**src/rtl/rgb2gray_arbiter_if.sv**
```systemverilog
// Handshake bundle between the per-requester pixel sources, the shared rgb2gray
// converter and the arbiter that multiplexes them.
interface rgb2gray_arbiter_if #(
    parameter int width_p   = 8,
    parameter int num_req_p = 4
);
    logic [num_req_p-1:0]         req_valid_i;
    logic [num_req_p*width_p-1:0] req_red_i;
    logic [num_req_p*width_p-1:0] req_green_i;
    logic [num_req_p*width_p-1:0] req_blue_i;
    logic [num_req_p-1:0]         req_ready_o;

    logic                         conv_valid_o;
    logic [width_p-1:0]           conv_red_o;
    logic [width_p-1:0]           conv_green_o;
    logic [width_p-1:0]           conv_blue_o;
    logic                         conv_ready_i;

    logic                         conv_valid_i;
    logic [width_p-1:0]           conv_gray_i;
    logic                         conv_ready_o;

    logic [num_req_p-1:0]         resp_valid_o;
    logic [width_p-1:0]           resp_gray_o;
    logic [num_req_p-1:0]         resp_ready_i;

    logic                         err_o;

    // arbiter side
    modport slave (
        input  req_valid_i, req_red_i, req_green_i, req_blue_i,
        output req_ready_o,
        output conv_valid_o, conv_red_o, conv_green_o, conv_blue_o,
        input  conv_ready_i,
        input  conv_valid_i, conv_gray_i,
        output conv_ready_o,
        output resp_valid_o, resp_gray_o,
        input  resp_ready_i,
        output err_o
    );

    // requesters plus converter side
    modport master (
        output req_valid_i, req_red_i, req_green_i, req_blue_i,
        input  req_ready_o,
        input  conv_valid_o, conv_red_o, conv_green_o, conv_blue_o,
        output conv_ready_i,
        output conv_valid_i, conv_gray_i,
        input  conv_ready_o,
        input  resp_valid_o, resp_gray_o,
        output resp_ready_i,
        input  err_o
    );
endinterface

```
**src/rtl/rgb2gray_arbiter.sv**
```systemverilog
// Round-robin sharing of one rgb2gray converter among num_req_p pixel requesters;
// an in-order tag FIFO routes each gray result back to the requester that issued it.
module rgb2gray_arbiter #(
    parameter int width_p     = 8,
    parameter int num_req_p   = 4,
    parameter int tag_depth_p = 4
) (
    input logic               clk_i,
    input logic               reset_ni,
    rgb2gray_arbiter_if.slave bus
);
    localparam int idx_w  = $clog2(num_req_p);
    localparam int fifo_w = $clog2(tag_depth_p);

    localparam logic [idx_w:0]   num_req_l = (idx_w+1)'(num_req_p);
    localparam logic [idx_w-1:0] last_req  = idx_w'(num_req_p - 1);
    localparam logic [fifo_w:0]  depth_l   = (fifo_w+1)'(tag_depth_p);

    logic [idx_w-1:0]   ptr;
    logic [idx_w-1:0]   grant;
    logic [idx_w:0]     cand;
    logic               any_valid;

    logic [idx_w-1:0]   tag_mem [tag_depth_p];
    logic [fifo_w-1:0]  wr_ptr;
    logic [fifo_w-1:0]  rd_ptr;
    logic [fifo_w:0]    count;
    logic [idx_w-1:0]   head;
    logic               fifo_full;
    logic               fifo_empty;

    logic               issue_ok;
    logic               conv_valid;
    logic               conv_ready;
    logic               issue;
    logic               pop;
    logic               err;

    logic [num_req_p-1:0] req_ready;
    logic [num_req_p-1:0] resp_valid;
    logic [width_p-1:0]   red;
    logic [width_p-1:0]   green;
    logic [width_p-1:0]   blue;

    // first valid requester at or after ptr, wrapping modulo num_req_p
    always_comb begin
        grant     = ptr;
        any_valid = 1'b0;
        cand      = '0;
        for (int i = 0; i < num_req_p; i++) begin
            cand = {1'b0, ptr} + (idx_w+1)'(i);
            if (cand >= num_req_l) begin
                cand = cand - num_req_l;
            end
            if (!any_valid && bus.req_valid_i[cand[idx_w-1:0]]) begin
                grant     = cand[idx_w-1:0];
                any_valid = 1'b1;
            end
        end
    end

    assign fifo_full  = (count == depth_l);
    assign fifo_empty = (count == '0);
    assign head       = tag_mem[rd_ptr];

    // a full FIFO blocks issue even when a pop lands in the same cycle, which
    // keeps conv_ready_i out of the resp_ready_i path
    assign issue_ok   = !fifo_full;
    assign conv_valid = reset_ni & any_valid & issue_ok;
    assign issue      = conv_valid & bus.conv_ready_i;

    always_comb begin
        req_ready = '0;
        if (reset_ni && issue_ok && bus.conv_ready_i) begin
            req_ready[grant] = 1'b1;
        end
    end

    always_comb begin
        red   = '0;
        green = '0;
        blue  = '0;
        if (any_valid) begin
            red   = bus.req_red_i  [int'(grant)*width_p +: width_p];
            green = bus.req_green_i[int'(grant)*width_p +: width_p];
            blue  = bus.req_blue_i [int'(grant)*width_p +: width_p];
        end
    end

    always_comb begin
        resp_valid = '0;
        conv_ready = 1'b0;
        if (reset_ni && !fifo_empty) begin
            resp_valid[head] = bus.conv_valid_i;
            conv_ready       = bus.resp_ready_i[head];
        end
    end

    assign pop = bus.conv_valid_i & conv_ready;

    always_ff @(posedge clk_i or negedge reset_ni) begin
        if (!reset_ni) begin
            ptr    <= '0;
            wr_ptr <= '0;
            rd_ptr <= '0;
            count  <= '0;
            err    <= 1'b0;
        end else begin
            if (issue) begin
                wr_ptr <= wr_ptr + 1'b1;
                ptr    <= (grant == last_req) ? '0 : grant + 1'b1;
            end
            if (pop) begin
                rd_ptr <= rd_ptr + 1'b1;
            end
            if (issue && !pop) begin
                count <= count + 1'b1;
            end else if (pop && !issue) begin
                count <= count - 1'b1;
            end
            if (bus.conv_valid_i && fifo_empty) begin
                err <= 1'b1;
            end
        end
    end

    // tag storage needs no reset: entries are only read between push and pop
    always_ff @(posedge clk_i) begin
        if (issue) begin
            tag_mem[wr_ptr] <= grant;
        end
    end

    assign bus.req_ready_o  = req_ready;
    assign bus.conv_valid_o = conv_valid;
    assign bus.conv_red_o   = red;
    assign bus.conv_green_o = green;
    assign bus.conv_blue_o  = blue;
    assign bus.conv_ready_o = conv_ready;
    assign bus.resp_valid_o = resp_valid;
    assign bus.resp_gray_o  = bus.conv_gray_i;
    assign bus.err_o        = err;
endmodule

```
**src/flat_wrapper.sv**
```systemverilog
// flat-port wrapper written by rule: the top's interface ports become plain ports
module rgb2gray_arbiter_flat 
#(
    parameter int width_p     = 8,
    parameter int num_req_p   = 4,
    parameter int tag_depth_p = 4
)
  (clk_i, reset_ni, bus_req_valid_i, bus_req_red_i, bus_req_green_i, bus_req_blue_i, bus_req_ready_o, bus_conv_valid_o, bus_conv_red_o, bus_conv_green_o, bus_conv_blue_o, bus_conv_ready_i, bus_conv_valid_i, bus_conv_gray_i, bus_conv_ready_o, bus_resp_valid_o, bus_resp_gray_o, bus_resp_ready_i, bus_err_o);
  rgb2gray_arbiter_if #(.width_p(width_p), .num_req_p(num_req_p)) bus_i ();
  input logic clk_i;
  input logic reset_ni;
  input wire logic [$bits(bus_i.req_valid_i)-1:0] bus_req_valid_i;
  input wire logic [$bits(bus_i.req_red_i)-1:0] bus_req_red_i;
  input wire logic [$bits(bus_i.req_green_i)-1:0] bus_req_green_i;
  input wire logic [$bits(bus_i.req_blue_i)-1:0] bus_req_blue_i;
  output wire logic [$bits(bus_i.req_ready_o)-1:0] bus_req_ready_o;
  output wire logic [$bits(bus_i.conv_valid_o)-1:0] bus_conv_valid_o;
  output wire logic [$bits(bus_i.conv_red_o)-1:0] bus_conv_red_o;
  output wire logic [$bits(bus_i.conv_green_o)-1:0] bus_conv_green_o;
  output wire logic [$bits(bus_i.conv_blue_o)-1:0] bus_conv_blue_o;
  input wire logic [$bits(bus_i.conv_ready_i)-1:0] bus_conv_ready_i;
  input wire logic [$bits(bus_i.conv_valid_i)-1:0] bus_conv_valid_i;
  input wire logic [$bits(bus_i.conv_gray_i)-1:0] bus_conv_gray_i;
  output wire logic [$bits(bus_i.conv_ready_o)-1:0] bus_conv_ready_o;
  output wire logic [$bits(bus_i.resp_valid_o)-1:0] bus_resp_valid_o;
  output wire logic [$bits(bus_i.resp_gray_o)-1:0] bus_resp_gray_o;
  input wire logic [$bits(bus_i.resp_ready_i)-1:0] bus_resp_ready_i;
  output wire logic [$bits(bus_i.err_o)-1:0] bus_err_o;
  assign bus_i.req_valid_i = bus_req_valid_i;
  assign bus_i.req_red_i = bus_req_red_i;
  assign bus_i.req_green_i = bus_req_green_i;
  assign bus_i.req_blue_i = bus_req_blue_i;
  assign bus_req_ready_o = bus_i.req_ready_o;
  assign bus_conv_valid_o = bus_i.conv_valid_o;
  assign bus_conv_red_o = bus_i.conv_red_o;
  assign bus_conv_green_o = bus_i.conv_green_o;
  assign bus_conv_blue_o = bus_i.conv_blue_o;
  assign bus_i.conv_ready_i = bus_conv_ready_i;
  assign bus_i.conv_valid_i = bus_conv_valid_i;
  assign bus_i.conv_gray_i = bus_conv_gray_i;
  assign bus_conv_ready_o = bus_i.conv_ready_o;
  assign bus_resp_valid_o = bus_i.resp_valid_o;
  assign bus_resp_gray_o = bus_i.resp_gray_o;
  assign bus_i.resp_ready_i = bus_resp_ready_i;
  assign bus_err_o = bus_i.err_o;
  rgb2gray_arbiter #(.width_p(width_p), .num_req_p(num_req_p), .tag_depth_p(tag_depth_p)) u_core (.clk_i(clk_i), .reset_ni(reset_ni), .bus(bus_i));
endmodule
```
**config.mk**
```make
export PLATFORM = asap7
export DESIGN_NAME = rgb2gray_arbiter_flat
export DESIGN_NICKNAME = d
export VERILOG_FILES = /design/src/rtl/rgb2gray_arbiter_if.sv /design/src/rtl/rgb2gray_arbiter.sv /design/src/flat_wrapper.sv
export SDC_FILE = /design/constraint.sdc
export NUM_CORES = 1
export LEC_CHECK = 0
export BUFFER_PORTS_ARGS = -buffer_cell BUFx2_ASAP7_75t_R
export CAP_MARGIN = 10
export CELL_PAD_IN_SITES_DETAIL_PLACEMENT = 1
export CELL_PAD_IN_SITES_GLOBAL_PLACEMENT = 1
export CORE_ASPECT_RATIO = 0.75
export CORE_MARGIN = 1.2
export CORE_UTILIZATION = 32
export CORNER = TC
export CTS_BUF_LIST = BUFx16f_ASAP7_75t_R
export DETAILED_ROUTE_END_ITERATION = 8
export GPL_TIMING_DRIVEN = 0
export HOLD_SLACK_MARGIN = 12.0
export PLACE_DENSITY = 0.82
export SYNTH_ARGS = -nofsm -noshare
export SYNTH_HDL_FRONTEND = slang
export SYNTH_SLANG_ARGS = --single-unit
export TNS_END_PERCENT = 5
```
**constraint.sdc**
```tcl
# times in ps, capacitances in fF
create_clock -name clk_i -period 465 [get_ports clk_i]
set_clock_uncertainty 15 [all_clocks]
set_input_delay 93 -clock clk_i [delete_from_list [all_inputs] [get_ports clk_i]]
set_output_delay 93 -clock clk_i [all_outputs]
set_load 1 [all_outputs]
```
Word-level counts from Yosys, hierarchy flattened
Memory sizes are Yosys's and may differ from the RTL's.
Index checks and enable logic that the tools add are counted.
Widths: inputs -> output; s select.
{"block": "word_totals", "mem_bits_rw": 8, "n_memories": 1, "register_bits": 10, "out_inout_bits": 43}
{"name": "u_core.tag_mem", "depth": 4, "word_bits": 2, "rd": 1, "rd_ports_with_merged_regs": 0, "wr": 1, "line_no": "rgb2gray_arbiter.sv:24", "rtl": "logic [idx_w-1:0] tag_mem [tag_depth_p];"}
{"block": "classes", "eq_ne": 2, "add_sub_neg": 12, "muxes": 37, "shifts": 3, "n_reduce_logical": 20, "magnitude_cmp": 12, "bitwise_logic": 5}
{"cell": "$shiftx 32x6->8", "n": 3}
{"cell": "$mux 8", "n": 3}
{"cell": "$lt 2x3->1 const B", "n": 6}
{"cell": "$mux 2", "n": 9}
{"cell": "$mux 1", "n": 14}
{"cell": "$logic_and 1x1->1", "n": 11}
{"cell": "$bmux 1 s2", "n": 5}
{"cell": "$ge 3x3->1 const B", "n": 3}
{"cell": "$mux 4", "n": 2}
{"cell": "$sub 2x1->2 const B", "n": 4}
{"cell": "$logic_not 1->1", "n": 7}
{"cell": "$add 2x1->2 const B", "n": 3}
{"cell": "$add 2x2->3 const B", "n": 2}
{"cell": "$mux 3", "n": 2}
{"cell": "$and 1x1->1", "n": 4}
{"cell": "$and 4x4->4", "n": 1}
{"cell": "$demux 1 s2", "n": 2}
{"cell": "$ge 2x1->1 const B", "n": 2}
{"cell": "$add 2x1->3 const B", "n": 1}
{"cell": "$add 3x1->3 const B", "n": 1}
{"cell": "$eq 3x3->1 const B", "n": 1}
{"cell": "$ge 2x3->1 const B", "n": 1}
{"cell": "$logic_not 3->1", "n": 1}
{"cell": "$sub 3x1->3 const B", "n": 1}
{"cell": "2 further kinds", "n": 2}

Logic depth before layout (Yosys ltp)
Gate-level depths: netlist (run 1).
{"block": "depth", "ltp_word": 21, "mapped_depth": 9, "ltp_nobuf": 7}

Worst setup path before layout (run 1)
No wires, ideal clock.
{"block": "synth_path", "path_kind": "input to output", "startpoint": "input bus_req_valid_i[1]", "endpoint": "output bus_conv_blue_o[5]", "slack_ps": 56.5, "n_path_buf": 2, "required_time_ps": 357.0, "t_arrival_ps": 300.5, "stages": 9, "path_cell_list": "INVx1 AO22x1 AO22x2 AO21x1 BUFx6f BUFx6f AND2x2 OR3x1 OA211x2"}
{"block": "synth_between", "elab_chain_cells": 14, "word_cells_on_any_way": 24}
{"element": "start: declaration", "line_no": "flat_wrapper.sv:12", "rtl": "input wire logic [$bits(bus_i.req_valid_i)-1:0] bus_req_valid_i;"}
{"element": "$bmux 1 s2", "line_no": "rgb2gray_arbiter.sv:55", "rtl": "if (!any_valid && bus.req_valid_i[cand[idx_w-1:0]]) begin"}
{"element": "$mux 1 (not written as such)", "line_no": "rgb2gray_arbiter.sv:55"}
{"element": "$mux 1", "line_no": "rgb2gray_arbiter.sv:55"}
{"element": "$logic_not 1->1", "line_no": "rgb2gray_arbiter.sv:55"}
{"element": "$logic_and 1x1->1", "line_no": "rgb2gray_arbiter.sv:55"}
{"element": "$mux 1", "line_no": "rgb2gray_arbiter.sv:55"}
{"element": "$logic_not 1->1", "line_no": "rgb2gray_arbiter.sv:55"}
{"element": "$logic_and 1x1->1", "line_no": "rgb2gray_arbiter.sv:55"}
{"element": "$mux 1", "line_no": "rgb2gray_arbiter.sv:55"}
{"element": "$logic_not 1->1", "line_no": "rgb2gray_arbiter.sv:55"}
{"element": "$logic_and 1x1->1", "line_no": "rgb2gray_arbiter.sv:55"}
{"element": "$mux 2", "line_no": "rgb2gray_arbiter.sv:55"}
{"element": "$shiftx 32x6->8", "line_no": "rgb2gray_arbiter.sv:86", "rtl": "blue = bus.req_blue_i [int'(grant)*width_p +: width_p];"}
{"element": "$mux 8 *", "line_no": "rgb2gray_arbiter.sv:83", "rtl": "if (any_valid) begin"}
{"element": "end: declaration", "line_no": "flat_wrapper.sv:20", "rtl": "output wire logic [$bits(bus_i.conv_blue_o)-1:0] bus_conv_blue_o;"}
Every way passes the cells marked *; elsewhere a longest branch is shown, timed or not. The select of a mux whose other input is x is not followed.

Worst setup path after layout (run 1)
Ends and elaborated chain as after synthesis.

==> results.yml, run 1 <==
setup_path:
  timing.critical_path.required_ps: 357
  timing.critical_path.from_type: "input port"
  worst-path-max-fanout: 10
  critical_path_arrival_ps: 351
  critical_path_class: "in -> out"
  cp-end-kind: "output pin"
die:
  floorplan.initialDensity_pct: 33.4
  fp.dieH_um: 11.1
  floorplan.die.width_um: 14.0
  core_area_sq_um: 96.7
  die_area_sq_um: 156
  io_pins: 159
  num_rows: 31
global_routing:
  grt_overflow: 0
  gr-usage-all-layers_pct: 8.59
  grt_first_pass_wirelength_um: 1710
  grt_start_max_net_pins: 15
  vias_in_the_first_global_route: 3455
synth:
  synth_area_leaders: "AND2x2_ASAP7_75t_R (22%), DFFASRHQNx1_ASAP7_75t_R (12%), OA211x2_ASAP7_75t_R (11%), AO21x1_ASAP7_75t_R (10%), OR3x1_ASAP7_75t_R (7.3%)"
  yosys_register_bits: 18
  synth-seq-area-share_pct: 18.9
  synth_commonest_cells: "AND2x2_ASAP7_75t_R (80), AO21x1_ASAP7_75t_R (38), OA211x2_ASAP7_75t_R (30), OR3x1_ASAP7_75t_R (27), BUFx2_ASAP7_75t_R (24)"
  synth.top_cell.area_share_pct: 21.6
  avgSynthCellArea_sq_um: 0.107
  mappedNetlistArea_sq_um: 32.3
  synth-async-reset-ratio_pct: 55.6
  yosysWarnings: 1
  number_of_instances_in_the_synthesized_netlist: 302
  dominantRegCellSynth: "DFFASRHQNx1_ASAP7_75t_R"
  synthDominantAreaCellType: "AND2x2_ASAP7_75t_R"
  synth.lib_cells_used.distinct: 27
  most_frequent_cell_after_synthesis: "AND2x2_ASAP7_75t_R"
timing:
  final_worst_path_cycle_share_pct: 98.8
  finalHoldWorstSlack_ps: 40.4
  slew-limit-headroom_pct: 75.3
  worstMarginPinSlew_ps: 79.1
  timing.final.ws_setup_ps: 5.66
  finalSetupViolations: 0
  unrepaired_setup_endpoints_after_global_routing: "yes"
  final_hold_viol_count: 0
  slew_limit_fails: 0
  period_needed_ps: 459
  fmax_mhz: 2180
finish:
  area_growth_syn_to_fin_pct: 46.4
  num_antenna_cells: 0
  fin_nets: 584
  layout-drive-gt1-share_pct: 68.7
  finalNonFillerCells: 529
  final_util_pct: 48.9
placed_design:
  post-dp-hpwl_um: 962
  pre_cts_slack_ps: -5.57
  io_buffers: 150
  last_weighted_congestion_value_of_the_routability_driven_placer: 0.554
  inst_count_dp: 523
detailed_routing:
  viasPerCell: 6.39
  route.final.wire_length_um: 1120
  wl_m2_um: 418
  post-route-drc-count: 0
  total_number_of_vias: 3382
  route.m4.wl_um: 118
  drt_first_pass_iters: 3
  wl_m3_um: 461
  ant_nets: 0
  drtIter0Drc: 50
  routed.top_layer: "M5"
  route.detailed.wl_per_inst_um: 2.11
clocking:
  cts_hold_buffers: 0
  clock-sinks: 18
  cts-buffers-inserted: 3
  clock_tree.htree_level_count: 1
  clock_path_buffers: 2
  clk_latency_ps: 36
  cts_tree: "done"
  root_buffer: "BUFx16f_ASAP7_75t_R"
  path_clk_slew_ps: 10
min_path:
  hold_path_class: "reg -> reg"
run_status:
  status: "finished clean"
pwr:
  power_per_cell_area_nw_per_um2: 13200
  design_power_total_uw: 623
  irDropWorstVdd_uv: 2870
  cellLeakagePower_nw: 40.5
job:
  number_of_max_cap_violations: 0
[through the flow]
stage          instance area (sq um)  TNS (ps)
2_1_floorplan                   32.7         0
3_3_place_gp                    45.5     -17.3
3_5_place_dp                    45.5     -56.4
4_1_cts                         46.6         0
5_1_grt                         47.3     -28.0
6_report                        47.3         0
[worst paths after layout]
kind / from / endpoint / slack, ps / cells after the start
setup / recovery: bus_req_valid_i[1] / bus_conv_blue_o[5] / 6 / 11
hold / removal: u_core.bus.err_o / u_core.bus.err_o / 40 / 1
setup reg to reg: u_core.count[0] / u_core.count[2] / 132 / 7
hold reg to reg: u_core.bus.err_o / u_core.bus.err_o / 40 / 1
max in group asynchronous: reset_ni / u_core.rd_ptr[0] / 373 / 1
min in group asynchronous: reset_ni / u_core.count[1] / 47 / 1
[cell type report]
cell class                 instances  area (sq um)
clock inverter                     1        0.0583
tie                               10         0.437
clock buffer                       3         0.962
sequential                        18          6.12
timing repair buffer             152          11.5
buffer                            29          2.68
tap                               62          1.81
multi-input combinational        238          23.0
fill                             767          49.4
inverter                          16         0.758
[cells by family after synthesis]
family | count (synthesis) | synth area share [%]
simple gates | 141 | 38.1
compound gates | 88 | 28.5
buf+inv | 45 | 9.74
flops | 18 | 18.9
xor+xnor | 9 | 4.51
other cells | 1 | 0.135
[cells in the final DEF (no fill, tap or decap)]
master	n
BUFx2_ASAP7_75t_R	150
AND2x2_ASAP7_75t_R	80
AO21x1_ASAP7_75t_R	38
OA211x2_ASAP7_75t_R	30
OR3x1_ASAP7_75t_R	27
BUFx3_ASAP7_75t_R	26
INVx1_ASAP7_75t_R	13
NAND2x1_ASAP7_75t_R	12
AND3x1_ASAP7_75t_R	10
DFFASRHQNx1_ASAP7_75t_R	10
TIEHIx1_ASAP7_75t_R	10
NOR2x1_ASAP7_75t_R	8
OA21x2_ASAP7_75t_R	8
XNOR2x2_ASAP7_75t_R	8
DFFHQNx1_ASAP7_75t_R	8
OR2x2_ASAP7_75t_R	4
INVx2_ASAP7_75t_R	3
BUFx16f_ASAP7_75t_R	3
AO22x1_ASAP7_75t_R	2
AO22x2_ASAP7_75t_R	2
BUFx6f_ASAP7_75t_R	2
AOI21x1_ASAP7_75t_R	2
OAI21x1_ASAP7_75t_R	2
BUFx12f_ASAP7_75t_R	2
INVx3_ASAP7_75t_R	1
AOI22x1_ASAP7_75t_R	1
AO221x1_ASAP7_75t_R	1
OA22x2_ASAP7_75t_R	1
XNOR2x1_ASAP7_75t_R	1
OAI22x1_ASAP7_75t_R	1
BUFx4f_ASAP7_75t_R	1
[timing repair]
action                     4_1_cts  5_1_grt
setup endpoints to repair       21       21
setup buffers                    1        1
gates resized for setup          1       29
[report_power, final]
group | internal, mW | switching, mW
Combinational | 0.267 | 0.188
Clock | 0.0452 | 0.0188
Sequential | 0.0838 | 0.0206
Total | 0.396 | 0.227
[flip-flops by register name, summed over array words and instances, names as in the netlist]
name	count
u_core.ptr	2
u_core.rd_ptr	2
u_core.count	3
u_core.wr_ptr	2
u_core.bus.err_o	1
u_core.tag_mem	8
[metal layers]
layer	global-route usage (%)	vias up
M7	0	-
M6	0	0
M5	4.83	0
M4	4.15	102
M3	16.1	225
M2	17.2	1714
M1	-	1341
[critical path, cell delays in order]
cell and delay, ps:
BUFx2_ASAP7_75t_R 18, INVx2_ASAP7_75t_R 9, AO22x1_ASAP7_75t_R 25, AO22x2_ASAP7_75t_R 29, AO21x1_ASAP7_75t_R 26, BUFx6f_ASAP7_75t_R 23, BUFx6f_ASAP7_75t_R 23, AND2x2_ASAP7_75t_R 20
OR3x1_ASAP7_75t_R 27, OA211x2_ASAP7_75t_R 35, BUFx2_ASAP7_75t_R 22
Note: power is estimated with default switching activity, not from simulation.
==> run 2: changes to the inputs <==
- CTS_BUF_LIST: BUFx16f_ASAP7_75t_R -> BUFx4_ASAP7_75t_R BUFx8_ASAP7_75t_R BUFx16f_ASAP7_75t_R
==> run 2 against run 1 <==
Compared with the run above:
- the flow now finishes with violations (setup timing)
- clock-buffer cell count increased by 1
- sequential power about the same
- worst hold slack worse by 15 ps
- sequential cell count is the same
- global-route usage is 0.074 points higher
- sequential share of layout area shrank 0.11 points
- setup slack worse by 20 ps
- largest cell class unchanged
- register-to-register slack about the same
- combinational power up 5.3%
- via count increased by 1.8%
==> results.yml, run 2 (same netlist as run 1, synthesis figures left out) <==
clocking:
  cts_tree: "done"
  clock-sinks: 18
  cts-buffers-inserted: 3
  clock_tree.htree_level_count: 1
  path_clk_slew_ps: 21
  clk_latency_ps: 52
  root_buffer: "BUFx4_ASAP7_75t_R"
  cts_hold_buffers: 0
  clock_path_buffers: 2
die:
  num_rows: 31
  fp.dieH_um: 11.1
  core_area_sq_um: 96.7
  floorplan.initialDensity_pct: 33.4
  floorplan.die.width_um: 14.0
  die_area_sq_um: 156
  io_pins: 159
global_routing:
  gr-usage-all-layers_pct: 8.67
  grt_overflow: 0
  grt_start_max_net_pins: 15
  vias_in_the_first_global_route: 3512
  grt_first_pass_wirelength_um: 1730
finish:
  layout_commonest_cell: "BUFx2_ASAP7_75t_R"
  layout-drive-gt1-share_pct: 68.9
  fin_nets: 589
  num_antenna_cells: 0
  area_growth_syn_to_fin_pct: 47.7
  most-common-layout-cells: "BUFx2_ASAP7_75t_R (144), AND2x2_ASAP7_75t_R (77), AO21x1_ASAP7_75t_R (38)"
  top_register: "u_core.tag_mem"
  layout.filler_cells: 763
  largest_register_ffs: 8
  layout_top_registers: "u_core.tag_mem (8), u_core.count (3)"
setup_path:
  worst-path-max-fanout: 8
  most_repeated_library_cell_on_the_critical_path: "AO22x2_ASAP7_75t_R"
  timing.critical_path.required_ps: 357
  crit_end: "bus_conv_red_o[6]"
  timing.critical_path.from_type: "flip-flop"
  crit_family: "compound AO/OA/AOI/OAI gates"
  rr_worst_depth: 7
  timing.critical_path.buf_inv: 4
  cpMaxStageDelayCell: "DFFASRHQNx1_ASAP7_75t_R"
  worstSetupPathDepth: 10
  critical_path_arrival_ps: 371
  crit_start: "u_core.ptr[1]"
  crit_path_cell_trace: "INVx2, AO22x2, AO22x2, AO21x1, BUFx6f, BUFx12f, AND2x2, OR3x1, OA211x2, BUFx3"
  rr_endpoint: "u_core.count[1]"
  cp-end-kind: "output pin"
  rr_startpoint: "u_core.count[0]"
  critical_path_class: "reg -> out"
  crit_path_max_incr_delay_ps: 71
  r2r_slack_ps: 132
placed_design:
  last_weighted_congestion_value_of_the_routability_driven_placer: 0.554
  post-dp-hpwl_um: 962
  io_buffers: 150
timing:
  final_hold_viol_count: 0
  worstMarginPinSlew_ps: 62.7
  fmax_mhz: 2090
  slew-limit-headroom_pct: 80.4
  finalHoldWorstSlack_ps: 25.5
  slew_limit_fails: 0
  timing.final.ws_setup_ps: -14.0
  final_worst_path_cycle_share_pct: 103
  finalSetupViolations: 24
  unrepaired_setup_endpoints_after_global_routing: "yes"
  period_needed_ps: 479
pwr:
  power_per_cell_area_nw_per_um2: 12900
  power.share.switching_pct: 37.2
  power_report.internal_total_uw: 386
  pwr-share-clk_pct: 5.4
  power.switching_uw: 229
  design_power_total_uw: 615
  cellLeakagePower_nw: 41.0
  irDropWorstVdd_uv: 2420
  combPwrFrac_pct: 77.7
  seq_power_share_pct: 16.8
detailed_routing:
  viasPerCell: 6.45
  ant_nets: 0
  post-route-drc-count: 0
  drtIter0Drc: 61
  total_number_of_vias: 3444
  drt_first_pass_iters: 2
  route.final.wire_length_um: 1140
  route.detailed.wl_per_inst_um: 2.14
run_status:
  failing_checks: "setup timing"
  status: "finished, violations left"
min_path:
  hold_path_class: "in -> async"
job:
  number_of_max_cap_violations: 0
[run 2: cell count changes in the layout (fill, tap and decap cells not counted), moves of 2 or more]
cell                 change
BUFx6f_ASAP7_75t_R       +2
AND2x4_ASAP7_75t_R       +3
BUFx4_ASAP7_75t_R        +3
BUFx3_ASAP7_75t_R        +8
BUFx16f_ASAP7_75t_R      -3
BUFx2_ASAP7_75t_R        -6
AND2x2_ASAP7_75t_R       -3
[run 2: area by class of cell]
| cell class | instances | area, sq um | share of cell area [%] |
|---|---|---|---|
| Multi-Input combinational cell | 238 | 23.2 | 48.6 |
| Timing Repair Buffer | 157 | 12.1 | 25.3 |
| Sequential cell | 18 | 6.12 | 12.8 |
| Buffer | 29 | 2.89 | 6.05 |
| Tap cell | 62 | 1.81 | 3.79 |
| Inverter | 16 | 0.729 | 1.53 |
| Clock buffer | 4 | 0.481 | 1.01 |
| Tie cell | 10 | 0.437 | 0.916 |
[run 2: stage by stage]
| stage | cells | util [%] | cell area (sq um) | setup slack [ps] | setup TNS, ps |
|---|---|---|---|---|---|
| floorplan | 311 | - | 32.7 | 56.5 | 0 |
| global placement | 523 | 47.0 | 45.5 | -3.79 | -17.3 |
| detailed placement | 523 | 47.0 | 45.5 | -5.57 | -56.4 |
| CTS | 533 | 48.9 | 47.3 | -9.38 | -184 |
| global route | 534 | 49.4 | 47.7 | -24.4 | -520 |
| finish | 534 | 49.4 | 47.7 | -14.0 | -255 |
[run 2: worst reg2reg max path, stage by stage, from the launching register on]
cell and delay (ps):
DFFASRHQNx1_ASAP7_75t_R 82, NAND2x1_ASAP7_75t_R 35, OA211x2_ASAP7_75t_R 33, BUFx2_ASAP7_75t_R 30
NAND2x1_ASAP7_75t_R 29, AO221x1_ASAP7_75t_R 48, OAI22x1_ASAP7_75t_R 19, XNOR2x2_ASAP7_75t_R 29
[run 2: what timing repair did]
item                       4_1_cts  5_1_grt
gates cloned                     1        1
setup endpoints to repair       26       26
pin swaps                        0        7
resized for setup               33       11
setup buffers                    5        0
[run 2: how the worst min path moves through the flow]
stage | start | endpoint | slack [ps] | cells past startpoint
after floorplan | u_core.bus.err_o | u_core.bus.err_o | 38 | 1
after global placement | u_core.bus.err_o | u_core.bus.err_o | 40 | 1
after detailed placement | u_core.bus.err_o | u_core.bus.err_o | 41 | 1
after CTS | reset_ni | u_core.count[1] | 27 | 1
after global routing | reset_ni | u_core.count[2] | 25 | 1
final | reset_ni | u_core.count[1] | 25 | 1
[run 2: power groups by stage]
stage	clock, mW	sequential [mW]	combinational (mW)
2_1_floorplan	0	0.103	0.334
3_3_place_gp	0	0.106	0.427
3_5_place_dp	0	0.106	0.433
4_1_cts	0.0335	0.104	0.472
5_1_grt	0.0354	0.105	0.502
6_report	0.0333	0.103	0.478
[run 2: layer usage]
metal  part of all wire [%]  up-vias  track usage, %  wire length (um)
M1                        -     1351               -                 -
M2                       37     1771            17.5               428
M3                       42      219            16.4               482
M4                       10      101            4.10               115
M5                       10        2            4.62               116
M6                        0        0               0                 0
M7                        0        -               0                 0
